`config.mk`:
```
export PLATFORM = ihp-sg13g2
export DESIGN_NAME = ex_operand_stage_flat
export DESIGN_NICKNAME = d
export VERILOG_FILES = /design/src/rtl/ex_operand_if.sv /design/src/rtl/ex_operand_stage.sv /design/src/flat_wrapper.sv
export SDC_FILE = /design/constraint.sdc
export NUM_CORES = 1
export LEC_CHECK = 0
export ABC_AREA = 1
export BUFFER_PORTS_ARGS = -buffer_cell sg13g2_buf_1
export CAP_MARGIN = 20
export CORE_ASPECT_RATIO = 1.4
export CORE_MARGIN = 22
export CORE_UTILIZATION = 60
export CTS_CLUSTER_SIZE = 5
export DETAILED_ROUTE_END_ITERATION = 7
export PLACE_DENSITY_LB_ADDON = 0.3
export SYNTH_ARGS = -nofsm -noshare
export SYNTH_HDL_FRONTEND = slang
export SYNTH_SLANG_ARGS = --single-unit
```
`constraint.sdc`:
```
create_clock -name clk -period 2 [get_ports clk]
set_input_delay 0.4 -clock clk [delete_from_list [all_inputs] [get_ports clk]]
set_output_delay 0.4 -clock clk [all_outputs]
set_load 0.005 [all_outputs]
```
`src/rtl/ex_operand_if.sv`:
```
// ---------------------------------------------------------------------------
// ex_operand_if
// Groups the signals of the operand stage's two handshakes.
//   Upstream (decode -> stage): in_valid/in_ready plus the decoded
//   instruction fields (cmd, rs/rt indices and values, immediate, use_imm,
//   rd_idx, wb_en).
//   Downstream (stage -> ALU): out_valid/out_ready plus alu_a, alu_b,
//   alu_cmd and the carried out_rd_idx/out_wb_en.
// The master modport is the environment: it drives decode and consumes ALU
// operands. The slave modport is the operand stage itself.
// ---------------------------------------------------------------------------
interface ex_operand_if #(
  parameter int DATA_W = 16,
  parameter int IDX_W  = 3,
  parameter int CMD_W  = 3
);
  logic              in_valid;
  logic              in_ready;
  logic [CMD_W-1:0]  in_cmd;
  logic [IDX_W-1:0]  in_rs_idx;
  logic [IDX_W-1:0]  in_rt_idx;
  logic [DATA_W-1:0] in_rs_val;
  logic [DATA_W-1:0] in_rt_val;
  logic [DATA_W-1:0] in_imm;
  logic              in_use_imm;
  logic [IDX_W-1:0]  in_rd_idx;
  logic              in_wb_en;

  logic              out_valid;
  logic              out_ready;
  logic [DATA_W-1:0] alu_a;
  logic [DATA_W-1:0] alu_b;
  logic [CMD_W-1:0]  alu_cmd;
  logic [IDX_W-1:0]  out_rd_idx;
  logic              out_wb_en;

  modport master (
    output in_valid, in_cmd, in_rs_idx, in_rt_idx, in_rs_val, in_rt_val,
           in_imm, in_use_imm, in_rd_idx, in_wb_en, out_ready,
    input  in_ready, out_valid, alu_a, alu_b, alu_cmd, out_rd_idx, out_wb_en
  );

  modport slave (
    input  in_valid, in_cmd, in_rs_idx, in_rt_idx, in_rs_val, in_rt_val,
           in_imm, in_use_imm, in_rd_idx, in_wb_en, out_ready,
    output in_ready, out_valid, alu_a, alu_b, alu_cmd, out_rd_idx, out_wb_en
  );
endinterface

```
`src/rtl/ex_operand_stage.sv`:
```
// ---------------------------------------------------------------------------
// ex_operand_stage
// Pipeline register in front of the 16-bit ALU. Captures decoded operands,
// resolves RAW hazards by forwarding from MEM (highest priority) and WB,
// selects register or immediate for operand B, and keeps snooping the
// forwarding buses while the held entry is stalled downstream.
// Ports:
//   clk, rst      clock; synchronous active-high reset
//   flush         drop the held entry and any entry offered this cycle
//   fwd_mem_*     MEM-stage forwarding bus (en, idx, data)
//   fwd_wb_*      WB-stage forwarding bus (en, idx, data)
//   bus (slave)   decode-side and ALU-side handshakes, see ex_operand_if
// ---------------------------------------------------------------------------
module ex_operand_stage #(
  parameter int DATA_W = 16,
  parameter int IDX_W  = 3,
  parameter int CMD_W  = 3
) (
  input  logic              clk,
  input  logic              rst,
  input  logic              flush,
  input  logic              fwd_mem_en,
  input  logic [IDX_W-1:0]  fwd_mem_idx,
  input  logic [DATA_W-1:0] fwd_mem_data,
  input  logic              fwd_wb_en,
  input  logic [IDX_W-1:0]  fwd_wb_idx,
  input  logic [DATA_W-1:0] fwd_wb_data,
  ex_operand_if.slave       bus
);

  // Held entry. The source indices and use_imm are kept so that a stalled
  // entry can keep picking up results from producers that arrive late.
  logic              valid_q;
  logic [DATA_W-1:0] a_q;
  logic [DATA_W-1:0] b_q;
  logic [CMD_W-1:0]  cmd_q;
  logic [IDX_W-1:0]  rd_idx_q;
  logic              wb_en_q;
  logic [IDX_W-1:0]  rs_idx_q;
  logic [IDX_W-1:0]  rt_idx_q;
  logic              use_imm_q;

  logic              capture;
  logic              hold;
  logic [DATA_W-1:0] cap_a;
  logic [DATA_W-1:0] cap_b;
  logic [DATA_W-1:0] hold_a;
  logic [DATA_W-1:0] hold_b;

  // r0 is never forwarded; MEM is younger than WB so it wins.
  function automatic logic [DATA_W-1:0] fwd_sel(
    input logic [IDX_W-1:0]  idx,
    input logic [DATA_W-1:0] dflt
  );
    if (idx != '0 && fwd_mem_en && fwd_mem_idx == idx) return fwd_mem_data;
    if (idx != '0 && fwd_wb_en && fwd_wb_idx == idx)   return fwd_wb_data;
    return dflt;
  endfunction

  assign bus.in_ready = !valid_q || bus.out_ready;
  assign capture      = bus.in_valid && bus.in_ready && !flush;
  assign hold         = valid_q && !bus.out_ready && !flush;

  always_comb begin
    // NOTE: every output of this block gets a value up front so no path
    // leaves one unassigned, which would otherwise infer a latch.
    cap_a  = fwd_sel(bus.in_rs_idx, bus.in_rs_val);
    cap_b  = bus.in_imm;
    hold_a = fwd_sel(rs_idx_q, a_q);
    hold_b = b_q;
    if (!bus.in_use_imm) cap_b  = fwd_sel(bus.in_rt_idx, bus.in_rt_val);
    if (!use_imm_q)      hold_b = fwd_sel(rt_idx_q, b_q);
  end

  // NOTE: state registers use non-blocking assignments so every flop samples
  // the pre-edge values regardless of statement order.
  always_ff @(posedge clk) begin
    if (rst) begin
      valid_q   <= 1'b0;
      a_q       <= '0;
      b_q       <= '0;
      cmd_q     <= '0;
      rd_idx_q  <= '0;
      wb_en_q   <= 1'b0;
      rs_idx_q  <= '0;
      rt_idx_q  <= '0;
      use_imm_q <= 1'b0;
    end else if (capture) begin
      // Also covers consume+capture: the new entry replaces the old one.
      valid_q   <= 1'b1;
      a_q       <= cap_a;
      b_q       <= cap_b;
      cmd_q     <= bus.in_cmd;
      rd_idx_q  <= bus.in_rd_idx;
      wb_en_q   <= bus.in_wb_en;
      rs_idx_q  <= bus.in_rs_idx;
      rt_idx_q  <= bus.in_rt_idx;
      use_imm_q <= bus.in_use_imm;
    end else begin
      if (flush || bus.out_ready) valid_q <= 1'b0;
      if (hold) begin
        a_q <= hold_a;
        b_q <= hold_b;
      end
    end
  end

  assign bus.out_valid  = valid_q;
  assign bus.alu_a      = a_q;
  assign bus.alu_b      = b_q;
  assign bus.alu_cmd    = cmd_q;
  assign bus.out_rd_idx = rd_idx_q;
  assign bus.out_wb_en  = wb_en_q;

endmodule

```
`src/flat_wrapper.sv`:
```
// flat-port wrapper written by rule: the top's interface ports become plain ports
module ex_operand_stage_flat 
#(
  parameter int DATA_W = 16,
  parameter int IDX_W  = 3,
  parameter int CMD_W  = 3
)
  (clk, rst, flush, fwd_mem_en, fwd_mem_idx, fwd_mem_data, fwd_wb_en, fwd_wb_idx, fwd_wb_data, bus_in_valid, bus_in_cmd, bus_in_rs_idx, bus_in_rt_idx, bus_in_rs_val, bus_in_rt_val, bus_in_imm, bus_in_use_imm, bus_in_rd_idx, bus_in_wb_en, bus_out_ready, bus_in_ready, bus_out_valid, bus_alu_a, bus_alu_b, bus_alu_cmd, bus_out_rd_idx, bus_out_wb_en);
  ex_operand_if #(.DATA_W(DATA_W), .IDX_W(IDX_W), .CMD_W(CMD_W)) bus_i ();
  input  logic clk;
  input  logic rst;
  input  logic flush;
  input  logic fwd_mem_en;
  input  logic [IDX_W-1:0] fwd_mem_idx;
  input  logic [DATA_W-1:0] fwd_mem_data;
  input  logic fwd_wb_en;
  input  logic [IDX_W-1:0] fwd_wb_idx;
  input  logic [DATA_W-1:0] fwd_wb_data;
  input wire logic [$bits(bus_i.in_valid)-1:0] bus_in_valid;
  input wire logic [$bits(bus_i.in_cmd)-1:0] bus_in_cmd;
  input wire logic [$bits(bus_i.in_rs_idx)-1:0] bus_in_rs_idx;
  input wire logic [$bits(bus_i.in_rt_idx)-1:0] bus_in_rt_idx;
  input wire logic [$bits(bus_i.in_rs_val)-1:0] bus_in_rs_val;
  input wire logic [$bits(bus_i.in_rt_val)-1:0] bus_in_rt_val;
  input wire logic [$bits(bus_i.in_imm)-1:0] bus_in_imm;
  input wire logic [$bits(bus_i.in_use_imm)-1:0] bus_in_use_imm;
  input wire logic [$bits(bus_i.in_rd_idx)-1:0] bus_in_rd_idx;
  input wire logic [$bits(bus_i.in_wb_en)-1:0] bus_in_wb_en;
  input wire logic [$bits(bus_i.out_ready)-1:0] bus_out_ready;
  output wire logic [$bits(bus_i.in_ready)-1:0] bus_in_ready;
  output wire logic [$bits(bus_i.out_valid)-1:0] bus_out_valid;
  output wire logic [$bits(bus_i.alu_a)-1:0] bus_alu_a;
  output wire logic [$bits(bus_i.alu_b)-1:0] bus_alu_b;
  output wire logic [$bits(bus_i.alu_cmd)-1:0] bus_alu_cmd;
  output wire logic [$bits(bus_i.out_rd_idx)-1:0] bus_out_rd_idx;
  output wire logic [$bits(bus_i.out_wb_en)-1:0] bus_out_wb_en;
  assign bus_i.in_valid = bus_in_valid;
  assign bus_i.in_cmd = bus_in_cmd;
  assign bus_i.in_rs_idx = bus_in_rs_idx;
  assign bus_i.in_rt_idx = bus_in_rt_idx;
  assign bus_i.in_rs_val = bus_in_rs_val;
  assign bus_i.in_rt_val = bus_in_rt_val;
  assign bus_i.in_imm = bus_in_imm;
  assign bus_i.in_use_imm = bus_in_use_imm;
  assign bus_i.in_rd_idx = bus_in_rd_idx;
  assign bus_i.in_wb_en = bus_in_wb_en;
  assign bus_i.out_ready = bus_out_ready;
  assign bus_in_ready = bus_i.in_ready;
  assign bus_out_valid = bus_i.out_valid;
  assign bus_alu_a = bus_i.alu_a;
  assign bus_alu_b = bus_i.alu_b;
  assign bus_alu_cmd = bus_i.alu_cmd;
  assign bus_out_rd_idx = bus_i.out_rd_idx;
  assign bus_out_wb_en = bus_i.out_wb_en;
  ex_operand_stage #(.DATA_W(DATA_W), .IDX_W(IDX_W), .CMD_W(CMD_W)) u_core (.clk(clk), .rst(rst), .flush(flush), .fwd_mem_en(fwd_mem_en), .fwd_mem_idx(fwd_mem_idx), .fwd_mem_data(fwd_mem_data), .fwd_wb_en(fwd_wb_en), .fwd_wb_idx(fwd_wb_idx), .fwd_wb_data(fwd_wb_data), .bus(bus_i));
endmodule
```
# After elaboration in Yosys (flattened, before gate mapping)
# Cells that the tools add are included.
[op_classes]
n_reduce_logical = 35
n_eq_ne = 9
mux = 40
[op_table]
columns = ["cell", "n"]
rows = [
  ["16-bit two-way mux", 22],
  ["3-bit equality test", 8],
  ["1-bit logical AND", 20],
  ["1-bit two-way mux", 18],
  ["3-bit nonzero test", 6],
  ["2-bit nonzero test", 2],
  ["1-bit zero test", 3],
  ["3-bit AND reduction", 1],
  ["1-bit logical OR", 2],
  ["2-bit inequality test (second input constant)", 1],
  ["2-bit AND reduction", 1],
]
[totals]
in_bits = 107
ff_bits = 47

# Logic depth before layout (Yosys ltp)
# Gate-level depths: netlist (run 1).
[logic_depth]
depth_word = 12
mapped_depth = 14

# Worst setup path after synthesis (run 1)
# OpenSTA, ideal clock, no wires.
[synth_timing]
kind = "input -> register"
from = "input port fwd_mem_idx[0]"
to = "register u_core.a_q[8], in the netlist u_core.bus.alu_a[8]"
arrival_ns = 1.248
path_slack_ns = 0.634
path_buffers = 3
path_stages = 12
setup_ns = 0.118
cell_sequence = "buf_8 xor2_1 nor2_2 nand3_1 buf_4 and2_1 nand2_1 nand2_2 buf_8 nand2b_2 nand2_1 nor2_2"
[synth_between]
elab_chain_len = 6
elab_cells_between_ends = 12
classes_between = "eq/ne (2); mux (6); reduce/logical (4)"
[synth_rtl]
columns = ["item", "line", "source"]
rows = [
  ["start: declaration", "flat_wrapper.sv:14", "input logic [IDX_W-1:0] fwd_mem_idx;"],
  ["3-bit equality test", "ex_operand_stage.sv:55", "if (idx != '0 && fwd_mem_en && fwd_mem_idx == idx) return fwd_mem_data;"],
  ["1-bit logical AND", "ex_operand_stage.sv:55", ""],
  ["1-bit two-way mux", "ex_operand_stage.sv:55", ""],
  ["16-bit two-way mux", "ex_operand_stage.sv:56", "if (idx != '0 && fwd_wb_en && fwd_wb_idx == idx) return fwd_wb_data;"],
  ["16-bit two-way mux", "ex_operand_stage.sv:101", "if (hold) begin"],
  ["16-bit two-way mux", "ex_operand_stage.sv:88", "end else if (capture) begin"],
  ["end signal: assignment", "ex_operand_stage.sv:91", "a_q <= cap_a;"],
  ["end signal: assignment", "ex_operand_stage.sv:102", "a_q <= hold_a;"],
  ["end: declaration", "ex_operand_stage.sv:34", "logic [DATA_W-1:0] a_q;"],
]
# Parallel ways exist; a longest one is shown, timed or not. The select of a mux whose other input is x is not followed.
# A chain may end at the register's enable or synchronous reset.

# Final worst setup path (run 1)
[layout_timing]
from = "input port fwd_mem_idx[0]"
to = "register u_core.a_q[14], in the netlist u_core.bus.alu_a[14]"
# The elaborated chain is that of the path after synthesis.

==> results of run 1 <==
## state kept, by name, indices dropped and copies added (netlist names), 3 cells and up
name	count
u_core.bus.alu_a	16
u_core.bus.alu_b	16
u_core.bus.alu_cmd	3
u_core.bus.out_rd_idx	3
u_core.rs_idx_q	3
u_core.rt_idx_q	3
## Yosys cell counts (all sizes together)
| cell | count |
|---|---|
| nand3 | 116 |
| nor2 | 115 |
| xnor2 | 9 |
| nand2 | 185 |
| tiehi | 1 |
| a21oi | 70 |
| nor2b | 4 |
| nand2b | 16 |
| o21ai | 35 |
| xor2 | 6 |
| inv | 94 |
| and2 | 1 |
| dfrbpq | 47 |
| buf | 44 |
| or2 | 1 |
## worst max-delay path: stages
cell and delay (ns):
buf_1 0.11, xor2_1 0.13, nor2_2 0.07, nand3_1 0.22, and2_1 0.15, a21oi_2 0.09
buf_1 0.26, nand2_2 0.10, nor2_2 0.08, nor2_2 0.04
## power breakdown
| part | internal (mW) | switching [mW] |
|---|---|---|
| registers | 1.34 | 0.0202 |
| logic | 0.194 | 0.333 |
| clock network | 0.167 | 0.217 |
## path summary, 6_finish.rpt
| check | to | slack [ns] | depth (start not counted) |
|---|---|---|---|
| worst max-delay path | u_core.bus.alu_a[14] | 0.47 | 10 |
| worst min-delay path | u_core.bus.out_wb_en | 0.29 | 2 |
| worst max register to register | u_core.bus.alu_a[14] | 0.51 | 9 |
| worst min register to register | u_core.bus.out_wb_en | 0.29 | 2 |
## cell families after synthesis
| kind of cell | Yosys count | share of synthesized area |
|---|---|---|
| other cells | 1 | 0.0008610 |
| xor+xnor | 15 | 0.02583 |
| buf+inv | 138 | 0.1304 |
| compound gates | 105 | 0.1156 |
| simple gates | 438 | 0.4542 |
| flops | 47 | 0.2731 |
## per-layer routing
metal,track usage,up-vias,part of all wire
Metal1,-,2779,-
Metal2,0.3276,2405,0.55
Metal3,0.1506,245,0.38
Metal4,0.007946,4,0.068
Metal5,0,-,0.00049
## cell type report
type / instances / area share
Inverter: 94 / 0.05418
Multi-Input combinational cell: 558 / 0.5082
Sequential cell: 47 / 0.2331
Clock buffer: 9 / 0.01322
Clock inverter: 1 / 0.0005510
Tie cell: 47 / 0.03453
Timing Repair Buffer: 212 / 0.1563
==> results by group, run 1 <==
Status
  – Status: complete, no violations

Power and ir drop
  – VDD IR max: about 5.0 mV
  – Static Leakage: roughly 270 nW
  – PnR Total Power: about 2.3 mW
  – Cell Pwr Density: 230.2 nW/um^2

Clocking
  – PostCTS Resize Cnt: 0
  – Clk sinks: 47
  – Clock latency on the worst-skew pair: 0.24 ns
  – Root buffer cell: buf_4
  – Clock transition at path regs: 0.05 ns
  – Post-CTS setup buffer count: 0
  – CTS Buf Count: 9
  – CTS H-tree depth: 3
  – TritonCTS clock tree: built
  – Clock buffer depth: 2
  – CTS Hold Buffers Added: 0

Logic synthesis
  – Top cells by area, synth: dfrbpq_1 (27%), nand3_1 (12%), nand2_1 (11%), nand2_2 (7.5%), a21oi_1 (7.1%)
  – Mapped Cells: about 740
  – Synthesized area per cell: 11.33 um^2
  – Sequential area share after synthesis: 0.2731
  – Post-synth top area cell: dfrbpq_1
  – Synth cell types: 25
  – YS warnings: 1
  – Mapped Area: around 8400 um^2
  – Yosys top cell area share: 0.2731
  – #FFs+latches synth: 47

Routing
  – WL Metal3: 8.495 mm
  – Metal4 WL: 1.518 mm
  – Drt pass-1 iters: 5
  – 1st-iter DRT viols: 476
  – Routed length on Metal2: 12.43 mm
  – Wire per inst: 23.20 um
  – # DRC: 0
  – Total Wirelength: around 22 mm
  – Vias post-DR: 5,433
  – Vias per inst: 5.613
  – Antenna Violating Nets Remaining: 0

Placed design
  – Placed cell areas: 9743 um^2
  – Hpwl dp: 19.42 mm
  – Setup WS pre-CTS: 0.2561 ns
  – Final GP Congestion: between 0.5 and 0.6
  – Number of port buffers: 147
  – Placed Cells: 958

STA
  – RSZ-0062 raised after global routing: false
  – Worst slew pin tran: around 0.27 ns
  – Tcrit/Tclk final: 0.7636
  – Final Slew Violations: 0
  – Sum Neg Setup Slack: 0 ns
  – Post-route setup slack: 0.4729 ns
  – Clock Skews: 0.005836 ns
  – Peak Freq: 0.6548 GHz
  – Final hold violations: 0
  – Fin crit period: roughly 1.5 ns
  – Final setup fails: 0
  – Max-fanout violation count: 0
  – Fin Hold WS: between 0.2 and 0.3 ns
  – Slew margin rel.: 0.8904

Global routing
  – GR Overflow Total: 0
  – Vias in the first global route: 5,162
  – First-pass GRT wire length: 34.47 mm
  – Initial antenna violation count: 0
  – Largest net degree at the start of global routing: 9
  – Total track usage: 0.1151

Setup path
  – Critical Path AT: ~1.7 ns
  – Kind of critical path: in -> reg
  – Crit end category: flip-flop
  – CP max FO: 8
  – Worst EP required: 2.13 ns
  – R2R Path Start: u_core.rs_idx_q[2]
  – Critical path origin: fwd_mem_idx[0]
  – Crit start category: input pin

Layout
  – Final Non-Filler Cells: 968
  – Leading cell type in the layout, fill and taps excluded: buf_1
  – Final layout net count: 1,076
  – Ratio of cells with drive above 1 in the final layout: 0.1343
  – Fillcell total: 740
  – Commonest non-fill, non-tap cells in the layout: buf_1 (209), nand2_1 (127), nand3_1 (116)
  – FF+latch area: approximately 2300 um^2
  – Area Growth Syn to Fin: 17.20%
  – N_diodes: 0
  – Final design utilization: 0.7272
  – Finished layout cell area: between 9000 and 10,000 um^2
  – Area occupied by multi-input gates: around 5000 um^2

Floorplanning
  – Tap cells: 0
  – Core area: 13,590 um^2
  – Die H: 184.2 um
  – Width of the die: about 140 um
  – I/O Pins: 148
  – Cell Rows: 36
  – Die Area: between 20,000 and 30,000 um^2
  – Initial core utilization: 0.6205

Worst hold path
  – Worst Min Path Start: u_core.bus.out_wb_en
  – Worst min-delay path class: reg -> reg

Run
  – Max cap viols: 0
Note: power is estimated with default switching activity, not from simulation.
==> inputs of run 2 (changes only) <==
--- a/config.mk
+++ b/config.mk
@@ -10,7 +10,7 @@
 export CAP_MARGIN = 20
 export CORE_ASPECT_RATIO = 1.4
 export CORE_MARGIN = 22
-export CORE_UTILIZATION = 60
+export CORE_UTILIZATION = 50
 export CTS_CLUSTER_SIZE = 5
 export DETAILED_ROUTE_END_ITERATION = 7
 export PLACE_DENSITY_LB_ADDON = 0.3
==> constraint.sdc (replaced) <==
create_clock -name clk -period 1.39 [get_ports clk]
set_input_delay 0.278 -clock clk [delete_from_list [all_inputs] [get_ports clk]]
set_output_delay 0.278 -clock clk [all_outputs]
set_load 0.005 [all_outputs]
==> run 2 against run 1 <==
Net effect:
- critical endpoint is now u_core.bus.alu_b[10]
- combinational power up 59%
- clock skew increased by 0.00065 ns
- utilization fell by 8.5 points
- sequential power rose by 45%
- clock-buffer cell count unchanged
- total power up 60%
- non-clock buffer count up 44
- design area up 7.6%
==> results by group, run 2 (synthesis gave the netlist of run 1 again) <==
Status
  – Status: complete, no violations

Run
  – Max cap viols: 0

Setup path
  – Cells along the critical path: nor2_1 -> o21ai_1 -> nand2_2 -> buf_2 -> nand2_2 -> buf_2 -> nand2_1 -> nand3_1 -> nand2_2 -> nor2_2 -> nor2_1
  – CP max stage delay: 0.21 ns
  – R2R Path Start: u_core.rt_idx_q[0]
  – Cells on worst reg2reg path: 11
  – Crit-path slowest cell: dfrbpq_1
  – Worst EP required: 1.45 ns
  – Worst reg2reg path endpoint: u_core.bus.alu_b[10]
  – Critical Path AT: 1.33 ns
  – R2r setup slk: approximately 0.12 ns
  – Kind of critical path: reg -> reg
  – Crit end category: flip-flop
  – Crit-path most repeated cell: nand2_2
  – Crit start category: flip-flop
  – CP max FO: 8

Layout
  – FF+latch area: 2304 um^2
  – Final layout net count: 1,120
  – Finished layout cell area: 10,630 um^2
  – N_diodes: 0
  – Commonest non-fill, non-tap cells in the layout: buf_1 (201), nand2_1 (127), nand3_1 (116)
  – Ratio of cells with drive above 1 in the final layout: 0.1808
  – Area occupied by multi-input gates: 5020 um^2
  – Leading cell type in the layout, fill and taps excluded: buf_1
  – Area Growth Syn to Fin: 26.13%
  – Fillcell total: 1,036

Clocking
  – Root buffer cell: buf_8
  – CTS Buf Count: 9
  – Clk sinks: 47
  – CTS Hold Buffers Added: 0
  – CTS H-tree depth: 3
  – Clock transition at path regs: 0.03 ns
  – TritonCTS clock tree: built
  – Clock latency on the worst-skew pair: ~0.18 ns
  – Clock buffer depth: 2

STA
  – Clock Skews: between 0.006 and 0.007 ns
  – Final setup fails: 0
  – Final hold violations: 0
  – Max-fanout violation count: 0
  – RSZ-0062 raised after global routing: false
  – Fin crit period: 1.269 ns
  – Tcrit/Tclk final: 0.9132
  – Final Slew Violations: 0
  – Slew margin rel.: 0.9277
  – Peak Freq: between 0.7 and 0.8 GHz
  – Worst slew pin tran: ~0.18 ns

Global routing
  – First-pass GRT wire length: 35.17 mm
  – GR Overflow Total: 0
  – Initial antenna violation count: 0
  – Vias in the first global route: 5,283
  – GRT Metal3 Usage: 0.1404
  – Largest net degree at the start of global routing: 9
  – Total track usage: 0.1036
  – Metal4 Track Usage GR: 0.006670
  – Metal2 usage: 0.2863
  – Busiest grt layer: Metal2

Floorplanning
  – I/O Pins: 148
  – Initial core utilization: 0.5094
  – Die Area: 30,380 um^2
  – Die H: around 200 um
  – Core area: 16,550 um^2
  – Tap cells: 0
  – Width of the die: between 150 and 200 um
  – Cell Rows: 40

Worst hold path
  – WHS Path Cells: 2
  – Worst min-delay path class: in -> reg
  – Worst Min Path Start: rst
  – Min-Delay Endpoint: u_core.bus.out_valid

Placed design
  – Final GP Congestion: 0.6044
  – Placed cell areas: about 10,000 um^2
  – Hpwl dp: ~19 mm
  – Number of port buffers: 147

Routing
  – Total Wirelength: 22.84 mm
  – # DRC: 0
  – Vias per inst: 5.287
  – Drt pass-1 iters: 5
  – Wire per inst: 22.56 um
  – Antenna Violating Nets Remaining: 0
  – Vias post-DR: 5,350
  – 1st-iter DRT viols: 318

Power and ir drop
  – VDD IR max: 8.873 mV
  – Static Leakage: 401.3 nW
  – Cell Pwr Density: 343.2 nW/um^2
  – PnR Total Power: 3.649 mW
==> run 2: changes by cell type in the layout (fill, tap and decap cells not counted), sizes merged <==
cell	change
buf	+44
==> run 2: worst max path at each step <==
stage,startpoint,end,slack [ns],cells after the start
floorplan,fwd_mem_idx[0],u_core.bus.alu_a[8],0.15,12
global placement,fwd_mem_idx[0],u_core.bus.alu_a[13],-0.1,10
detailed placement,fwd_mem_idx[0],u_core.bus.alu_a[13],-0.12,10
CTS,u_core.rs_idx_q[0],u_core.bus.alu_a[13],0.06,9
global route,u_core.rt_idx_q[0],u_core.bus.alu_b[10],0.01,11
finish,u_core.rt_idx_q[0],u_core.bus.alu_b[10],0.12,11
==> run 2: area by class of cell <==
class	instances	area share
clock buffer	9	0.01997
timing repair buffer	256	0.2082
multi-input combinational	558	0.4722
tie	47	0.03208
clock inverter	1	0.0005119
inverter	94	0.05034
sequential	47	0.2167
==> run 2: routing by layer <==
layer | vias up | wire length [um]
Metal1 | 2876 | -
Metal5 | - | 0
Metal3 | 157 | 9016
Metal2 | 2317 | 12630
Metal4 | 0 | 1191
==> run 2: per-stage QoR <==
| stage | hold slack [ns] | worst slack [ns] | std cells | setup TNS, ns | util |
|---|---|---|---|---|---|
| 6_report | 0.2298 | 0.1206 | 1012 | 0 | 0.6425 |
| 5_1_grt | 0.2146 | 0.009792 | 1012 | 0 | 0.6425 |
| 4_1_cts | 0.2138 | 0.05656 | 1008 | 0 | 0.6388 |
| 3_5_place_dp | 0.2792 | -0.1195 | 998 | -1.759 | 0.6257 |
| 3_3_place_gp | 0.2748 | -0.09889 | 998 | -1.302 | 0.6257 |
| 2_1_floorplan | 0.2735 | 0.1456 | 790 | 0 | - |
==> run 2: where the power goes <==
part / switching, mW / total (mW) / internal [mW]
Combinational: 0.492 / 0.839 / 0.346
Clock: 0.365 / 0.843 / 0.478
Sequential: 0.0289 / 1.97 / 1.94
Total: 0.886 / 3.65 / 2.76
==> run 2: repair_timing <==
| item | in CTS | in global routing |
|---|---|---|
| setup buffers | 0 | 4 |
| resized for setup | 0 | 7 |
| setup endpoints to repair | 0 | 12 |
==> run 2: critical path: cells and delay by family (launching register included) <==
family | cells | cell delay, ns
buf+inv | 2 | 0.24
compound gates | 1 | 0.11
flops | 1 | 0.21
simple gates | 8 | 0.56
==> inputs of run 3 (changes only) <==
--- a/config.mk
+++ b/config.mk
@@ -10,10 +10,9 @@
 export CAP_MARGIN = 20
 export CORE_ASPECT_RATIO = 1.4
 export CORE_MARGIN = 22
-export CORE_UTILIZATION = 50
+export CORE_UTILIZATION = 37
 export CTS_CLUSTER_SIZE = 5
 export DETAILED_ROUTE_END_ITERATION = 7
-export PLACE_DENSITY_LB_ADDON = 0.3
 export SYNTH_ARGS = -nofsm -noshare
 export SYNTH_HDL_FRONTEND = slang
 export SYNTH_SLANG_ARGS = --single-unit
==> run 3 against run 2 <==
Net effect:
- global-route usage fell by 2.2 points
- non-clock buffer count is 13 lower
- die area increased by 26%
- sequential cell count unchanged
- cell count shrank 1.3%
- critical path depth is the same
- setup slack improved by 0.0040 ns
==> results by group, run 3 (synthesis gave the netlist of run 1 again) <==
Power and ir drop
  – Comb pwr share: 0.225
  – Static Leakage: 773.7 nW
  – Net Sw Frac: 0.2453
  – VDD IR max: approximately 5.5 mV
  – Sw power: 899.6 uW
  – Reg power frac: 0.537
  – Clock share of power: 0.238
  – Cell Pwr Density: 345.1 nW/um^2
  – Internal power: approximately 2.8 mW

Floorplanning
  – I/O Pins: 148
  – Tap cells: 0
  – Width of the die: 171.6 um
  – Initial core utilization: 0.3730
  – Die Area: 38,190 um^2
  – Cell Rows: 47
  – Die H: 222.6 um
  – Core area: 22,600 um^2

STA
  – RSZ-0062 raised after global routing: false
  – Tcrit/Tclk final: 0.9103
  – Final setup fails: 0
  – Final Slew Violations: 0
  – Max-fanout violation count: 0
  – Sum Neg Setup Slack: 0 ns
  – Worst slew pin tran: 0.2347 ns
  – Clock Skews: 0.004989 ns
  – Final hold violations: 0
  – Peak Freq: 0.7903 GHz
  – Slew margin rel.: 0.9064
  – Fin crit period: 1.265 ns

Layout
  – Commonest non-fill, non-tap cells in the layout: buf_1 (196), nand2_1 (126), nand3_1 (116)
  – Leading cell type in the layout, fill and taps excluded: buf_1
  – Fillcell total: 1,545
  – Final layout net count: 1,107
  – Final design utilization: 0.4703
  – Area Growth Syn to Fin: 26.06%
  – Ratio of cells with drive above 1 in the final layout: 0.1782
  – N_diodes: 0

Global routing
  – Total track usage: 0.08191
  – Vias in the first global route: 5,301
  – First-pass GRT wire length: between 30 and 40 mm
  – GR Overflow Total: 0
  – Initial antenna violation count: 0
  – Largest net degree at the start of global routing: 9

Setup path
  – CP max FO: 8
  – Critical Path AT: 1.34 ns
  – Crit end category: flip-flop
  – Worst EP required: roughly 1.5 ns
  – R2r setup slk: 0.12 ns
  – Crit start category: flip-flop
  – Kind of critical path: reg -> reg

Placed design
  – Number of port buffers: 147
  – Hpwl dp: 19.96 mm
  – Final GP Congestion: ~0.55

Clocking
  – Clk sinks: 47
  – TritonCTS clock tree: built
  – CTS Hold Buffers Added: 0
  – Clock latency on the worst-skew pair: between 0.15 and 0.2 ns
  – CTS Buf Count: 9
  – Post-CTS setup buffer count: 0
  – Root buffer cell: buf_8
  – PostCTS Resize Cnt: 0
  – Clock buffer depth: 2
  – CTS H-tree depth: 3
  – Clock transition at path regs: 0.03 ns

Worst hold path
  – Worst min-delay path class: in -> reg

Routing
  – Total Wirelength: 22.78 mm
  – Drt pass-1 iters: 4
  – 1st-iter DRT viols: 189
  – Antenna Violating Nets Remaining: 0
  – Vias post-DR: 5,166
  – # DRC: 0
  – Wire per inst: ~23 um
  – Vias per inst: 5.171

Status
  – Status: complete, no violations

Run
  – Max cap viols: 0
==> run 3: cell types whose count changed in the layout (fill, tap and decap cells not counted), sizes merged <==
cell / change
buf: -13
==> run 3: area by class of cell <==
type | count | area, um^2 | area share
Timing Repair Buffer | 243 | 2201 | 0.2071
Multi-Input combinational cell | 558 | 5024 | 0.4728
Inverter | 94 | 535.2 | 0.05037
Clock buffer | 9 | 212.3 | 0.01998
Tie cell | 47 | 341.1 | 0.03210
Sequential cell | 47 | 2308 | 0.2172
Clock inverter | 1 | 5.443 | 0.0005122
==> run 3: power groups by stage <==
stage / Combinational [mW] / Clock [mW] / Sequential (mW)
final: 0.826 / 0.873 / 1.97
after global routing: 0.928 / 0.954 / 1.97
after CTS: 0.828 / 0.906 / 1.97
after detailed placement: 0.824 / 0 / 1.98
after global placement: 0.817 / 0 / 1.98
after floorplan: 0.505 / 0 / 1.98
==> run 3: critical path, cell delays in order, from the launching register on <==
cell and delay (ns):
dfrbpq_1 0.22, o21ai_1 0.15, nand2_1 0.08, nand3_1 0.09, buf_1 0.10, buf_4 0.12, buf_4 0.12, nand3_1 0.08
nand2_1 0.04, nor2_1 0.03, nor2_1 0.07, nor2_1 0.04
==> run 3: final timing paths <==
check                           startpoint                        to  cells after the start
setup / recovery        u_core.rs_idx_q[2]       u_core.bus.alu_a[0]                     11
setup reg to reg        u_core.rs_idx_q[2]       u_core.bus.alu_a[0]                     11
hold / removal                         rst      u_core.bus.out_valid                      2
hold reg to reg   u_core.bus.out_rd_idx[0]  u_core.bus.out_rd_idx[0]                      2
==> run 3: per-layer routing <==
layer   share of wire  routed length, um  global-route usage
Metal5       0.000088                  2                   0
Metal4          0.038                875            0.001942
Metal3           0.43               9866              0.1269
Metal2           0.53              12030              0.2085
==> run 3: stage by stage <==
stage / std cells / power (mW) / setup WS, ns / hold slack [ns] / area, um^2
4_1_cts: 999 / 3.700 / 0.1010 / 0.2045 / 10610
2_1_floorplan: 790 / 2.485 / 0.1456 / 0.2735 / 8764
5_1_grt: 999 / 3.857 / 0.003729 / 0.2052 / 10630
3_5_place_dp: 989 / 2.809 / -0.05585 / 0.2819 / 10390
3_3_place_gp: 989 / 2.801 / -0.03439 / 0.2781 / 10390
6_report: 999 / 3.668 / 0.1247 / 0.2189 / 10630
